===== src/rtl/ysyx_22040931_ifu.sv =====
// Instruction fetch unit with a single outstanding request and an IF/ID register.
// Optional feature: YSYX_22040931_IFU_MISALIGN_EN keeps misaligned redirect targets and flags them.
module ysyx_22040931_ifu #(
    parameter logic [63:0] RESET_PC = 64'h0000_0000_8000_0000
) (
    input  logic        clock,
    input  logic        reset,
    input  logic        stall,
    input  logic        mux_pc,
    input  logic [63:0] branch,
    output logic        inst_req_valid,
    input  logic        inst_req_ready,
    output logic [63:0] inst_req_addr,
    input  logic        inst_rsp_valid,
    input  logic [31:0] inst_rsp_data,
    output logic [63:0] pc_o,
    output logic [31:0] instr_o,
    output logic        valid_o,
    output logic        fetch_misalign
);

    localparam logic [31:0] NOP = 32'h0000_0013;

    typedef enum logic [1:0] {
        IDLE = 2'd0,
        WAIT = 2'd1,
        HOLD = 2'd2,
        DROP = 2'd3
    } state_t;

    state_t      r_state;
    state_t      w_state_nxt;
    logic [63:0] r_fetch_pc;
    logic [63:0] r_req_pc;
    logic [31:0] r_buf_data;
    logic [63:0] r_pc;
    logic [31:0] r_instr;
    logic        r_valid;
    logic        r_fetch_misalign;

    logic        w_redirect;
    logic [63:0] w_target;
    logic        w_target_mis;
    logic        w_suppress;
    logic        w_req_valid;
    logic        w_fire;
    logic        w_load_rsp;
    logic        w_load_buf;
    logic        w_capture;

    // A stalled decode stage cannot accept a redirect.
    assign w_redirect = mux_pc & ~stall;

`ifdef YSYX_22040931_IFU_MISALIGN_EN
    assign w_target     = branch;
    assign w_target_mis = |branch[1:0];
    assign w_suppress   = r_fetch_misalign;
`else
    assign w_target     = branch & ~64'h0000_0000_0000_0003;
    assign w_target_mis = 1'b0;
    assign w_suppress   = 1'b0;
`endif

    assign w_fire         = w_req_valid & inst_req_ready;
    assign inst_req_valid = w_req_valid;
    assign inst_req_addr  = r_fetch_pc;
    assign pc_o           = r_pc;
    assign instr_o        = r_instr;
    assign valid_o        = r_valid;
    assign fetch_misalign = r_fetch_misalign;

    always_ff @(posedge clock or posedge reset) begin
        if (reset) begin
            r_state <= IDLE;
        end else begin
            r_state <= w_state_nxt;
        end
    end

    always_comb begin
        w_state_nxt = r_state;
        w_req_valid = 1'b0;
        w_load_rsp  = 1'b0;
        w_load_buf  = 1'b0;
        w_capture   = 1'b0;
        case (r_state)
            IDLE: begin
                w_req_valid = ~w_redirect & ~w_suppress & ~reset;
                if (!w_redirect && w_req_valid && inst_req_ready) begin
                    w_state_nxt = WAIT;
                end else begin
                    w_state_nxt = IDLE;
                end
            end
            WAIT: begin
                // A response arriving with the redirect is consumed here, so nothing is left to drop.
                if (w_redirect) begin
                    w_state_nxt = inst_rsp_valid ? IDLE : DROP;
                end else if (inst_rsp_valid) begin
                    if (stall) begin
                        w_capture   = 1'b1;
                        w_state_nxt = HOLD;
                    end else begin
                        w_load_rsp  = 1'b1;
                        w_state_nxt = IDLE;
                    end
                end else begin
                    w_state_nxt = WAIT;
                end
            end
            HOLD: begin
                if (w_redirect) begin
                    w_state_nxt = IDLE;
                end else if (!stall) begin
                    w_load_buf  = 1'b1;
                    w_state_nxt = IDLE;
                end else begin
                    w_state_nxt = HOLD;
                end
            end
            DROP: begin
                if (inst_rsp_valid) begin
                    w_state_nxt = IDLE;
                end else begin
                    w_state_nxt = DROP;
                end
            end
            default: begin
                w_state_nxt = IDLE;
            end
        endcase
    end

    always_ff @(posedge clock or posedge reset) begin
        if (reset) begin
            r_fetch_pc       <= RESET_PC;
            r_req_pc         <= 64'h0000_0000_0000_0000;
            r_buf_data       <= 32'h0000_0000;
            r_pc             <= 64'h0000_0000_0000_0000;
            r_instr          <= NOP;
            r_valid          <= 1'b0;
            r_fetch_misalign <= 1'b0;
        end else begin
            if (w_redirect) begin
                r_fetch_pc       <= w_target;
                r_fetch_misalign <= w_target_mis;
            end else if (w_fire) begin
                r_fetch_pc <= r_fetch_pc + 64'd4;
            end
            if (w_fire) begin
                r_req_pc <= r_fetch_pc;
            end
            if (w_capture) begin
                r_buf_data <= inst_rsp_data;
            end
            // Every non-stalled edge either presents a new entry or a bubble.
            if (!stall) begin
                if (w_load_rsp) begin
                    r_pc    <= r_req_pc;
                    r_instr <= inst_rsp_data;
                    r_valid <= 1'b1;
                end else if (w_load_buf) begin
                    r_pc    <= r_req_pc;
                    r_instr <= r_buf_data;
                    r_valid <= 1'b1;
                end else begin
                    r_instr <= NOP;
                    r_valid <= 1'b0;
                end
            end
        end
    end

endmodule

===== config.mk =====
export PLATFORM = ihp-sg13g2
export DESIGN_NAME = ysyx_22040931_ifu
export DESIGN_NICKNAME = d
export VERILOG_FILES = /design/src/rtl/ysyx_22040931_ifu.sv
export SDC_FILE = /design/constraint.sdc
export NUM_CORES = 1
export LEC_CHECK = 0
export BUFFER_PORTS_ARGS = -buffer_cell sg13g2_buf_1
export CORE_ASPECT_RATIO = 0.8
export CORE_MARGIN = 24
export CORE_UTILIZATION = 55
export DETAILED_ROUTE_END_ITERATION = 6
export PLACE_DENSITY = 0.85
export SETUP_SLACK_MARGIN = 0.1
export SLEW_MARGIN = 20
export SYNTH_ARGS = -nofsm -noshare
export SYNTH_HDL_FRONTEND = slang
export SYNTH_SLANG_ARGS = --single-unit

===== constraint.sdc =====
create_clock -name clock -period 6.55 [get_ports clock]
set_input_delay 1.6375 -clock clock [delete_from_list [all_inputs] [get_ports clock]]
set_output_delay 1.6375 -clock clock [all_outputs]
set_load 0.005 [all_outputs]

==> results of run 1 <==
-- report_power, final --
part | internal (uW) | switching (uW)
Combinational | 310 | 254
Clock | 821 | 436
Sequential | 2720 | 196
-- per-stage QoR --
stage | instances | cell area [um^2] | hold slack (ns) | setup WS (ns) | power [uW]
after floorplan | 1004 | 20600 | 0.263 | 0.430 | 3250
after global placement | 1284 | 22400 | 0.271 | 2.57 | 3470
after detailed placement | 1284 | 22400 | 0.279 | 2.54 | 3500
after CTS | 1326 | 24100 | 0.285 | 2.54 | 4750
after global routing | 1326 | 24100 | 0.298 | 2.46 | 4900
final | 1326 | 24100 | 0.282 | 2.52 | 4740
-- synth_stat cells (4+ instances only) --
cell	count
and2_1	9
buf_4	4
o21ai_1	103
nand2_1	84
nor3_1	9
inv_1	61
a22oi_1	49
buf_2	18
mux2_1	136
a21o_1	8
nor4_1	10
buf_1	56
nand2b_1	10
nand4_1	31
nand3_1	48
and3_1	12
nor2_1	22
dfrbpq_1	253
xnor2_1	13
or2_1	7
a21oi_1	11
xor2_1	11
nor3_2	4
and4_1	7
buf_8	7
-- worst paths after layout --
path,startpoint,end,slack [ns],depth (start not counted)
max in group asynchronous,reset,pc_o[32],3.42,8
min in group asynchronous,reset,r_buf_data[9],1.71,2
worst min register to register,r_req_pc[52],r_req_pc[52],0.28,2
worst max register to register,r_state[0],inst_req_addr[4],4.45,9
worst max-delay path,mux_pc,inst_req_valid,2.52,5
worst min-delay path,r_req_pc[52],r_req_pc[52],0.28,2
-- layout make-up --
| type | count | area [um^2] | area share |
|---|---|---|---|
| clock buffer | 42 | 1690 | 0.0700 |
| inverter | 61 | 332 | 0.0138 |
| multi-input combinational | 600 | 7010 | 0.291 |
| sequential | 253 | 12400 | 0.514 |
| tie | 5 | 36.3 | 0.00151 |
| timing repair buffer | 365 | 2650 | 0.110 |
-- per-layer routing --
layer	vias to the layer above	wire length, um
Metal4	2	1180
Metal2	4139	23500
Metal3	207	21500
Metal5	-	1
Metal1	4343	-
-- worst register-to-register path, delay by kind of cell, from the launching register on --
kind	cells	stage delay, ns
DFF	1	0.24
and+or+nand+nor	3	0.54
xor gates and xnor gates	1	0.13
AOI/OAI and AO/OA	1	0.08
buffers and inverters	4	0.97
-- flip-flops by register name, summed over array words and instances (netlist names) --
| signal | cells |
|---|---|
| inst_req_addr | 62 |
| pc_o | 62 |
| r_req_pc | 62 |
| instr_o | 32 |
| r_buf_data | 32 |
| r_state | 2 |
| valid_o | 1 |
-- cell families (layout without fill, tap and decap cells) --
kind of cell / count (synthesis) / in the layout
buffers and inverters: 146 / 468
flip-flops: 253 / 253
other: 1 / 5
AO/OA/AOI/OAI: 173 / 173
XOR/XNOR: 24 / 24
multiplexers: 137 / 137
AND/OR/NAND/NOR: 266 / 266
==> impl_metrics.toml, run 1 <==
[global_routing]
antenna_found_initial = 0
globalRouteOverflowTotal = 0
grtUsageTotal = 0.102
grt_util_metal2 = 0.247
grt_start_max_net_pins = 9
use_metal4 = 0.000675
grt_util_metal3 = 0.169
grt_pass1_wl_mm = 68.5
first_global_vias = 9076
busiest_layer = "Metal2"

[sta]
fmax_mhz = 248
final_hold_viol_count = 0
slew_headroom = 0.746
finalSetupViolCount = 0
rsz0062_at_grt = "false"
finalCritPeriodShare = 0.615
min_period_ns = 4.03
slew_viol_final = 0
fin_skew_ns = 0.00694
drv_fanout = 0
worstMarginPinSlew_ns = 0.636
setup_tns_ns = 0

[clocking]
cts_resized = 0
cts.htree.levels = 3
postCtsSetupBuffers = 0
clk_pin_slew_ns = 0.02
root_buffer = "buf_8"
clockBufferDepth = 3
cts_tree = "built"
hold_buffers = 0
numCtsBuffers = 41
clock_latency_ns = 0.29
cts_sinks = 253

[cells_and_area]
antenna_cells = 0
drive_above_1_share = 0.0392
syn_to_final_growth_pct = 17.4
nets = 1429
fill_cells = 1644
layout_commonest_cell = "buf_1"
layout_common_cells = "buf_1 (365), dfrbpq_1 (253), mux2_1 (136), o21ai_1 (103), nand2_1 (84)"
post-route-util = 0.656

[power_and_ir_drop]
cellLeakagePower_uw = 0.965
vdd_drop_max_mv = 2.80
power_density_nw_per_um2 = 197

[setup_path]
required_ns = 4.91
worstPathMaxFanout = 8
criticalPathCategory = "input pin to output port"
slowest_delay_ns = 0.34
crit_chain = "buf_1 -> nor2b_1 -> nor2_1 -> and2_1 -> buf_1"
startpoint_type = "input pin"
crit_family = "simple AND/OR/NAND/NOR gates"
critical-path-slowest-cell = "nor2b_1"
endpoint_kind = "output port"
arrival_ns = 2.39
crit_buf_inv = 2
crit_path_frequent_cell = "buf_1"

[synth]
synth-xor-area-share = 0.0170
netlist_area_um2 = 20500
synth_area_leaders = "dfrbpq_1 (60%), mux2_1 (12%), o21ai_1 (4.6%), nand2_1 (3.0%), a22oi_1 (2.6%)"
ys_ff_latch = 253
synthFlopType = "dfrbpq_1"
ys_types = 35
synth.avg_cell_area_um2 = 20.5
yosysSeqAreaShare = 0.604
synth_top_area_frac = 0.604
synth_compound_area_frac = 0.0826
yosys.area_share.simple = 0.120
synth_warnings = 1
synthCells = 1000
synth.area.mux_share = 0.121
yosysTopAreaCell = "dfrbpq_1"
synth_comb_area_leader = "multiplexers"

[placement]
place.gp.congestion = 0.603
portBuffers = 257
dpl.hpwl_mm = 36.5

[job]
cap_violations = 0

[routing]
drt-vias-per-instance = 6.55
num_vias = 8691
drt_iter0_markers = 437
drc = 0
detail-route-antenna-nets = 0
post_drt_wl_per_cell_um = 34.8
wl_mm = 46.2
dr.pass1.iters = 5

[floorplan]
fp.dieArea_um2 = 58300
die-height_um = 221
die-width_um = 264
num_rows = 45
coreArea_um2 = 36700
ioPinCount = 265
initial_core_util = 0.559
nWellTaps = 0

[hold_path]
min_path_type = "flip-flop to flip-flop"

[outcome]
outcome = "finished clean"
No activity file was read; power rests on OpenSTA's default activity.
==> run 2: changes to the inputs <==
--- a/config.mk
+++ b/config.mk
@@ -8,9 +8,9 @@
 export BUFFER_PORTS_ARGS = -buffer_cell sg13g2_buf_1
 export CORE_ASPECT_RATIO = 0.8
 export CORE_MARGIN = 24
-export CORE_UTILIZATION = 55
+export CORE_UTILIZATION = 49
 export DETAILED_ROUTE_END_ITERATION = 6
-export PLACE_DENSITY = 0.85
+export PLACE_DENSITY = 0.8
 export SETUP_SLACK_MARGIN = 0.1
 export SLEW_MARGIN = 20
 export SYNTH_ARGS = -nofsm -noshare
==> constraint.sdc (replaced) <==
create_clock -name clock -period 3.44 [get_ports clock]
set_input_delay 0.86 -clock clock [delete_from_list [all_inputs] [get_ports clock]]
set_output_delay 0.86 -clock clock [all_outputs]
set_load 0.005 [all_outputs]
==> run 2 against run 1 <==
Compared with the run above: combinational power rose by 93%; die area grew 9.7%; via count fell by 1.1%; core utilization shrank 6.1 points; largest cell class unchanged; clock-buffer cell count unchanged; setup slack got worse by 1.6 ns; clock power increased by 90%.
==> impl_metrics.toml, run 2 (synthesis results as in run 1) <==
[setup_path]
crit_chain = "buf_1 -> buf_1 -> nor2b_1 -> nor2_1 -> and2_1 -> buf_1"
worstPathMaxFanout = 8
rr_startpoint = "inst_req_addr[42]"
endpoint_kind = "output port"
arrival_ns = 1.61
crit_path_frequent_cell = "buf_1"
critical-path-slowest-cell = "buf_1"
r2r_cells = 6
startpoint_type = "input pin"
rr_endpoint = "inst_req_addr[58]"
criticalPathCategory = "input pin to output port"
slowest_delay_ns = 0.21
required_ns = 2.58
cp-startpoint = "stall"
crit_family = "buffers and inverters"
crit_buf_inv = 3
reg2reg_slack_ns = 1.52

[sta]
finalSetupViolCount = 0
whs_ns = 0.284
min_period_ns = 2.47
worstMarginPinSlew_ns = 0.522
fin_skew_ns = 0.00850
fmax_mhz = 404
setup_tns_ns = 0
finalCritPeriodShare = 0.719
final_hold_viol_count = 0
rsz0062_at_grt = "false"
worst_slack_ns = 0.967
drv_fanout = 0
slew_viol_final = 0
slew_headroom = 0.792

[power_and_ir_drop]
power_density_nw_per_um2 = 374
power_uw = 9040
cellLeakagePower_uw = 1.19
vdd_drop_max_mv = 6.16

[cells_and_area]
nets = 1433
drive_above_1_share = 0.0444
syn_to_final_growth_pct = 17.7
antenna_cells = 0
layout_commonest_cell = "buf_1"
layout_common_cells = "buf_1 (363), dfrbpq_1 (253), mux2_1 (136), o21ai_1 (103), nand2_1 (84)"
post-route-util = 0.595

[routing]
post_drt_wl_per_cell_um = 35.2
drt_iter0_markers = 520
num_vias = 8598
wl_metal3_mm = 21.8
drt-vias-per-instance = 6.46
top_layer_used = "Metal5"
wl_metal2_mm = 24.2
detail-route-antenna-nets = 0
wl_mm = 46.9
dr.pass1.iters = 5
drc = 0
wl_metal4_um = 898

[placement]
place.gp.congestion = 0.588
dpl.hpwl_mm = 37.4
post-place-ws_ns = 0.716
portBuffers = 257

[floorplan]
coreArea_um2 = 40600
initial_core_util = 0.506
die-width_um = 277
num_rows = 47
ioPinCount = 265
nWellTaps = 0
die-height_um = 231
fp.dieArea_um2 = 64000

[clocking]
numCtsBuffers = 41
cts_sinks = 253
postCtsSetupBuffers = 0
cts.htree.levels = 3
clock_latency_ns = 0.29
root_buffer = "buf_8"
clockBufferDepth = 3
hold_buffers = 0
cts_tree = "built"
cts_resized = 0
clk_pin_slew_ns = 0.02

[global_routing]
grt_start_max_net_pins = 9
grt_pass1_wl_mm = 70.4
first_global_vias = 9160
grtUsageTotal = 0.0948
antenna_found_initial = 0
globalRouteOverflowTotal = 0

[hold_path]
hold_path_depth = 2
whs_endpoint = "r_req_pc[38]"
min_from = "r_req_pc[38]"
min_path_type = "flip-flop to flip-flop"

[job]
cap_violations = 0

[outcome]
outcome = "finished clean"
==> run 2: how the worst max path moves through the flow <==
| stage | endpoint | cells after the start |
|---|---|---|
| floorplan | inst_req_addr[10] | 1 |
| global route | inst_req_addr[44] | 8 |
| CTS | inst_req_valid | 6 |
| global placement | inst_req_addr[44] | 8 |
| detailed placement | inst_req_addr[44] | 8 |
| finish | inst_req_valid | 6 |
==> run 2: final cells by class <==
cell class	instances	area (um^2)
clock buffers	42	1690
inverters	61	334
tie cells	5	36.3
multi-input cells	600	7010
flip-flops and latches	253	12400
repair buffers	369	2700
fillers	1988	16400
==> run 2: worst register-to-register path, stage delays in order, from the launching register on <==
cell	delay, ns
dfrbpq_1	0.25
nand4_1	0.34
nor3_2	0.27
nand4_1	0.32
nor3_1	0.35
a21o_1	0.19
nand3_1	0.08
==> run 2: through the flow <==
| step | std cells | area [um^2] |
|---|---|---|
| 2_1_floorplan | 1004 | 20600 |
| 3_3_place_gp | 1288 | 22500 |
| 3_5_place_dp | 1288 | 22500 |
| 4_1_cts | 1330 | 24200 |
| 5_1_grt | 1330 | 24200 |
| 6_report | 1330 | 24200 |
==> run 2: layer usage <==
layer | up-vias | global-route usage
Metal1 | 4357 | -
Metal2 | 4059 | 0.229
Metal3 | 178 | 0.156
Metal4 | 4 | 0.000398
Metal5 | - | 0
==> run 2: power by group <==
part           switching [uW]  internal, uW  total [uW]
registers                 370          5190        5560
logic                     496           593        1090
clock network             833          1560        2400
==> run 3: changes to the inputs <==
--- a/config.mk
+++ b/config.mk
@@ -8,9 +8,9 @@
 export BUFFER_PORTS_ARGS = -buffer_cell sg13g2_buf_1
 export CORE_ASPECT_RATIO = 0.8
 export CORE_MARGIN = 24
-export CORE_UTILIZATION = 49
+export CORE_UTILIZATION = 55
 export DETAILED_ROUTE_END_ITERATION = 6
-export PLACE_DENSITY = 0.8
+export PLACE_DENSITY = 0.85
 export SETUP_SLACK_MARGIN = 0.1
 export SLEW_MARGIN = 20
 export SYNTH_ARGS = -nofsm -noshare
==> constraint.sdc (replaced) <==
create_clock -name clock -period 2.3 [get_ports clock]
set_input_delay 0.575 -clock clock [delete_from_list [all_inputs] [get_ports clock]]
set_output_delay 0.575 -clock clock [all_outputs]
set_load 0.005 [all_outputs]
==> run 3 against run 2 <==
Compared with the run above: die area down 8.9%; final cell count up 1.1%; total power up 50%; final area up 0.59%; core utilization up 6.6 points; flip-flop and latch count unchanged; clock-buffer cell count unchanged; clock power up 49%; hold slack worse by 0.0037 ns; highest routed layer is now Metal4.
==> impl_metrics.toml, run 3 (synthesis results as in run 1) <==
[clocking]
clk_pin_slew_ns = 0.03
numCtsBuffers = 41
clock_latency_ns = 0.29
postCtsSetupBuffers = 0
cts_resized = 0
clockBufferDepth = 3
hold_buffers = 0
cts_sinks = 253
cts.htree.levels = 3
root_buffer = "buf_8"
cts_tree = "built"

[sta]
setup_tns_ns = 0
rsz0062_at_grt = "false"
fmax_mhz = 521
min_period_ns = 1.92
finalSetupViolCount = 0
finalCritPeriodShare = 0.834
slew_viol_final = 0
worstMarginPinSlew_ns = 0.393
final_hold_viol_count = 0
fin_skew_ns = 0.0118
slew_headroom = 0.843
drv_fanout = 0

[placement]
dpl.hpwl_mm = 36.5
portBuffers = 257
dp_cells = 1302
place.gp.congestion = 0.598

[cells_and_area]
syn_to_final_growth_pct = 18.4
antenna_cells = 0
nets = 1447
layout_commonest_cell = "buf_1"
fill_cells = 1629
layout_common_cells = "buf_1 (370), dfrbpq_1 (253), mux2_1 (136), o21ai_1 (103), nand2_1 (84)"
drive_above_1_share = 0.0491
layout.cells.non_filler = 1344

[hold_path]
min_path_type = "flip-flop to flip-flop"

[routing]
detail-route-antenna-nets = 0
top_layer_used = "Metal4"
num_vias = 8748
drc = 0
dr.pass1.iters = 4
wl_metal3_mm = 20.9
drt_iter0_markers = 485
drt-vias-per-instance = 6.51
post_drt_wl_per_cell_um = 34.4
wl_mm = 46.2
wl_metal4_mm = 1.09
wl_metal2_mm = 24.2

[global_routing]
grt_pass1_wl_mm = 68.6
grtUsageTotal = 0.103
first_global_vias = 9001
grt_start_max_net_pins = 9
antenna_found_initial = 0
globalRouteOverflowTotal = 0

[power_and_ir_drop]
vdd_drop_max_mv = 5.66
cellLeakagePower_uw = 0.957
power_density_nw_per_um2 = 557

[setup_path]
arrival_ns = 2.08
criticalPathCategory = "flip-flop to flip-flop"
startpoint_type = "flip-flop"
required_ns = 2.46
worstPathMaxFanout = 7
endpoint_kind = "flip-flop"

[floorplan]
num_rows = 45
ioPinCount = 265
die-height_um = 221
initial_core_util = 0.559
fp.dieArea_um2 = 58300
coreArea_um2 = 36700
nWellTaps = 0
die-width_um = 264

[job]
cap_violations = 0

[outcome]
outcome = "finished clean"
==> run 3: cell count changes in the layout (fill, tap and decap cells not counted), sizes merged <==
cell | previous run | this run
buf | 411 | 425
==> run 3: metal layers <==
metal   global-route usage  vias to the layer above
Metal1                   -                     4384
Metal2               0.255                     4154
Metal3               0.165                      210
Metal4                   0                        0
Metal5                   0                        -
==> run 3: through the flow <==
stage	hold WS (ns)	utilization	power [uW]	worst slack [ns]	area (um^2)
2_1_floorplan	0.263	-	9160	0.405	20600
4_1_cts	0.283	0.661	13600	0.439	24300
3_5_place_dp	0.276	0.616	9990	0.159	22600
6_report	0.280	0.661	13500	0.382	24300
3_3_place_gp	0.274	0.616	9890	0.208	22600
5_1_grt	0.288	0.661	14000	0.216	24300
==> run 3: worst paths after layout <==
kind	startpoint	to	slack [ns]	cells past startpoint
worst max-delay path	inst_req_addr[42]	inst_req_addr[54]	0.38	6
worst min register to register	r_req_pc[24]	r_req_pc[24]	0.28	2
max in group asynchronous	reset	pc_o[10]	1.06	5
worst max register to register	inst_req_addr[42]	inst_req_addr[54]	0.38	6
worst min-delay path	r_req_pc[24]	r_req_pc[24]	0.28	2
min in group asynchronous	reset	inst_req_addr[4]	0.59	2
==> run 3: final cells by class <==
type	count	area (um^2)	share of cell area
Tie cell	5	36.3	0.00149
Sequential cell	253	12400	0.510
Inverter	61	337	0.0139
Clock buffer	42	1690	0.0694
Multi-Input combinational cell	600	7010	0.288
Timing Repair Buffer	383	2840	0.117
==> run 3: where the power goes <==
| group | internal [uW] | total, uW | switching, uW |
|---|---|---|---|
| clock network | 2340 | 3570 | 1240 |
| registers | 7760 | 8320 | 565 |
| logic | 894 | 1630 | 740 |
| total | 11000 | 13500 | 2540 |
==> run 3: worst max-delay path, stage by stage, from the launching register on <==
cell and delay (ns):
dfrbpq_1 0.24, nand4_1 0.37, nor3_2 0.27, nand4_1 0.38
nor3_1 0.29, xnor2_1 0.16, o21ai_1 0.08
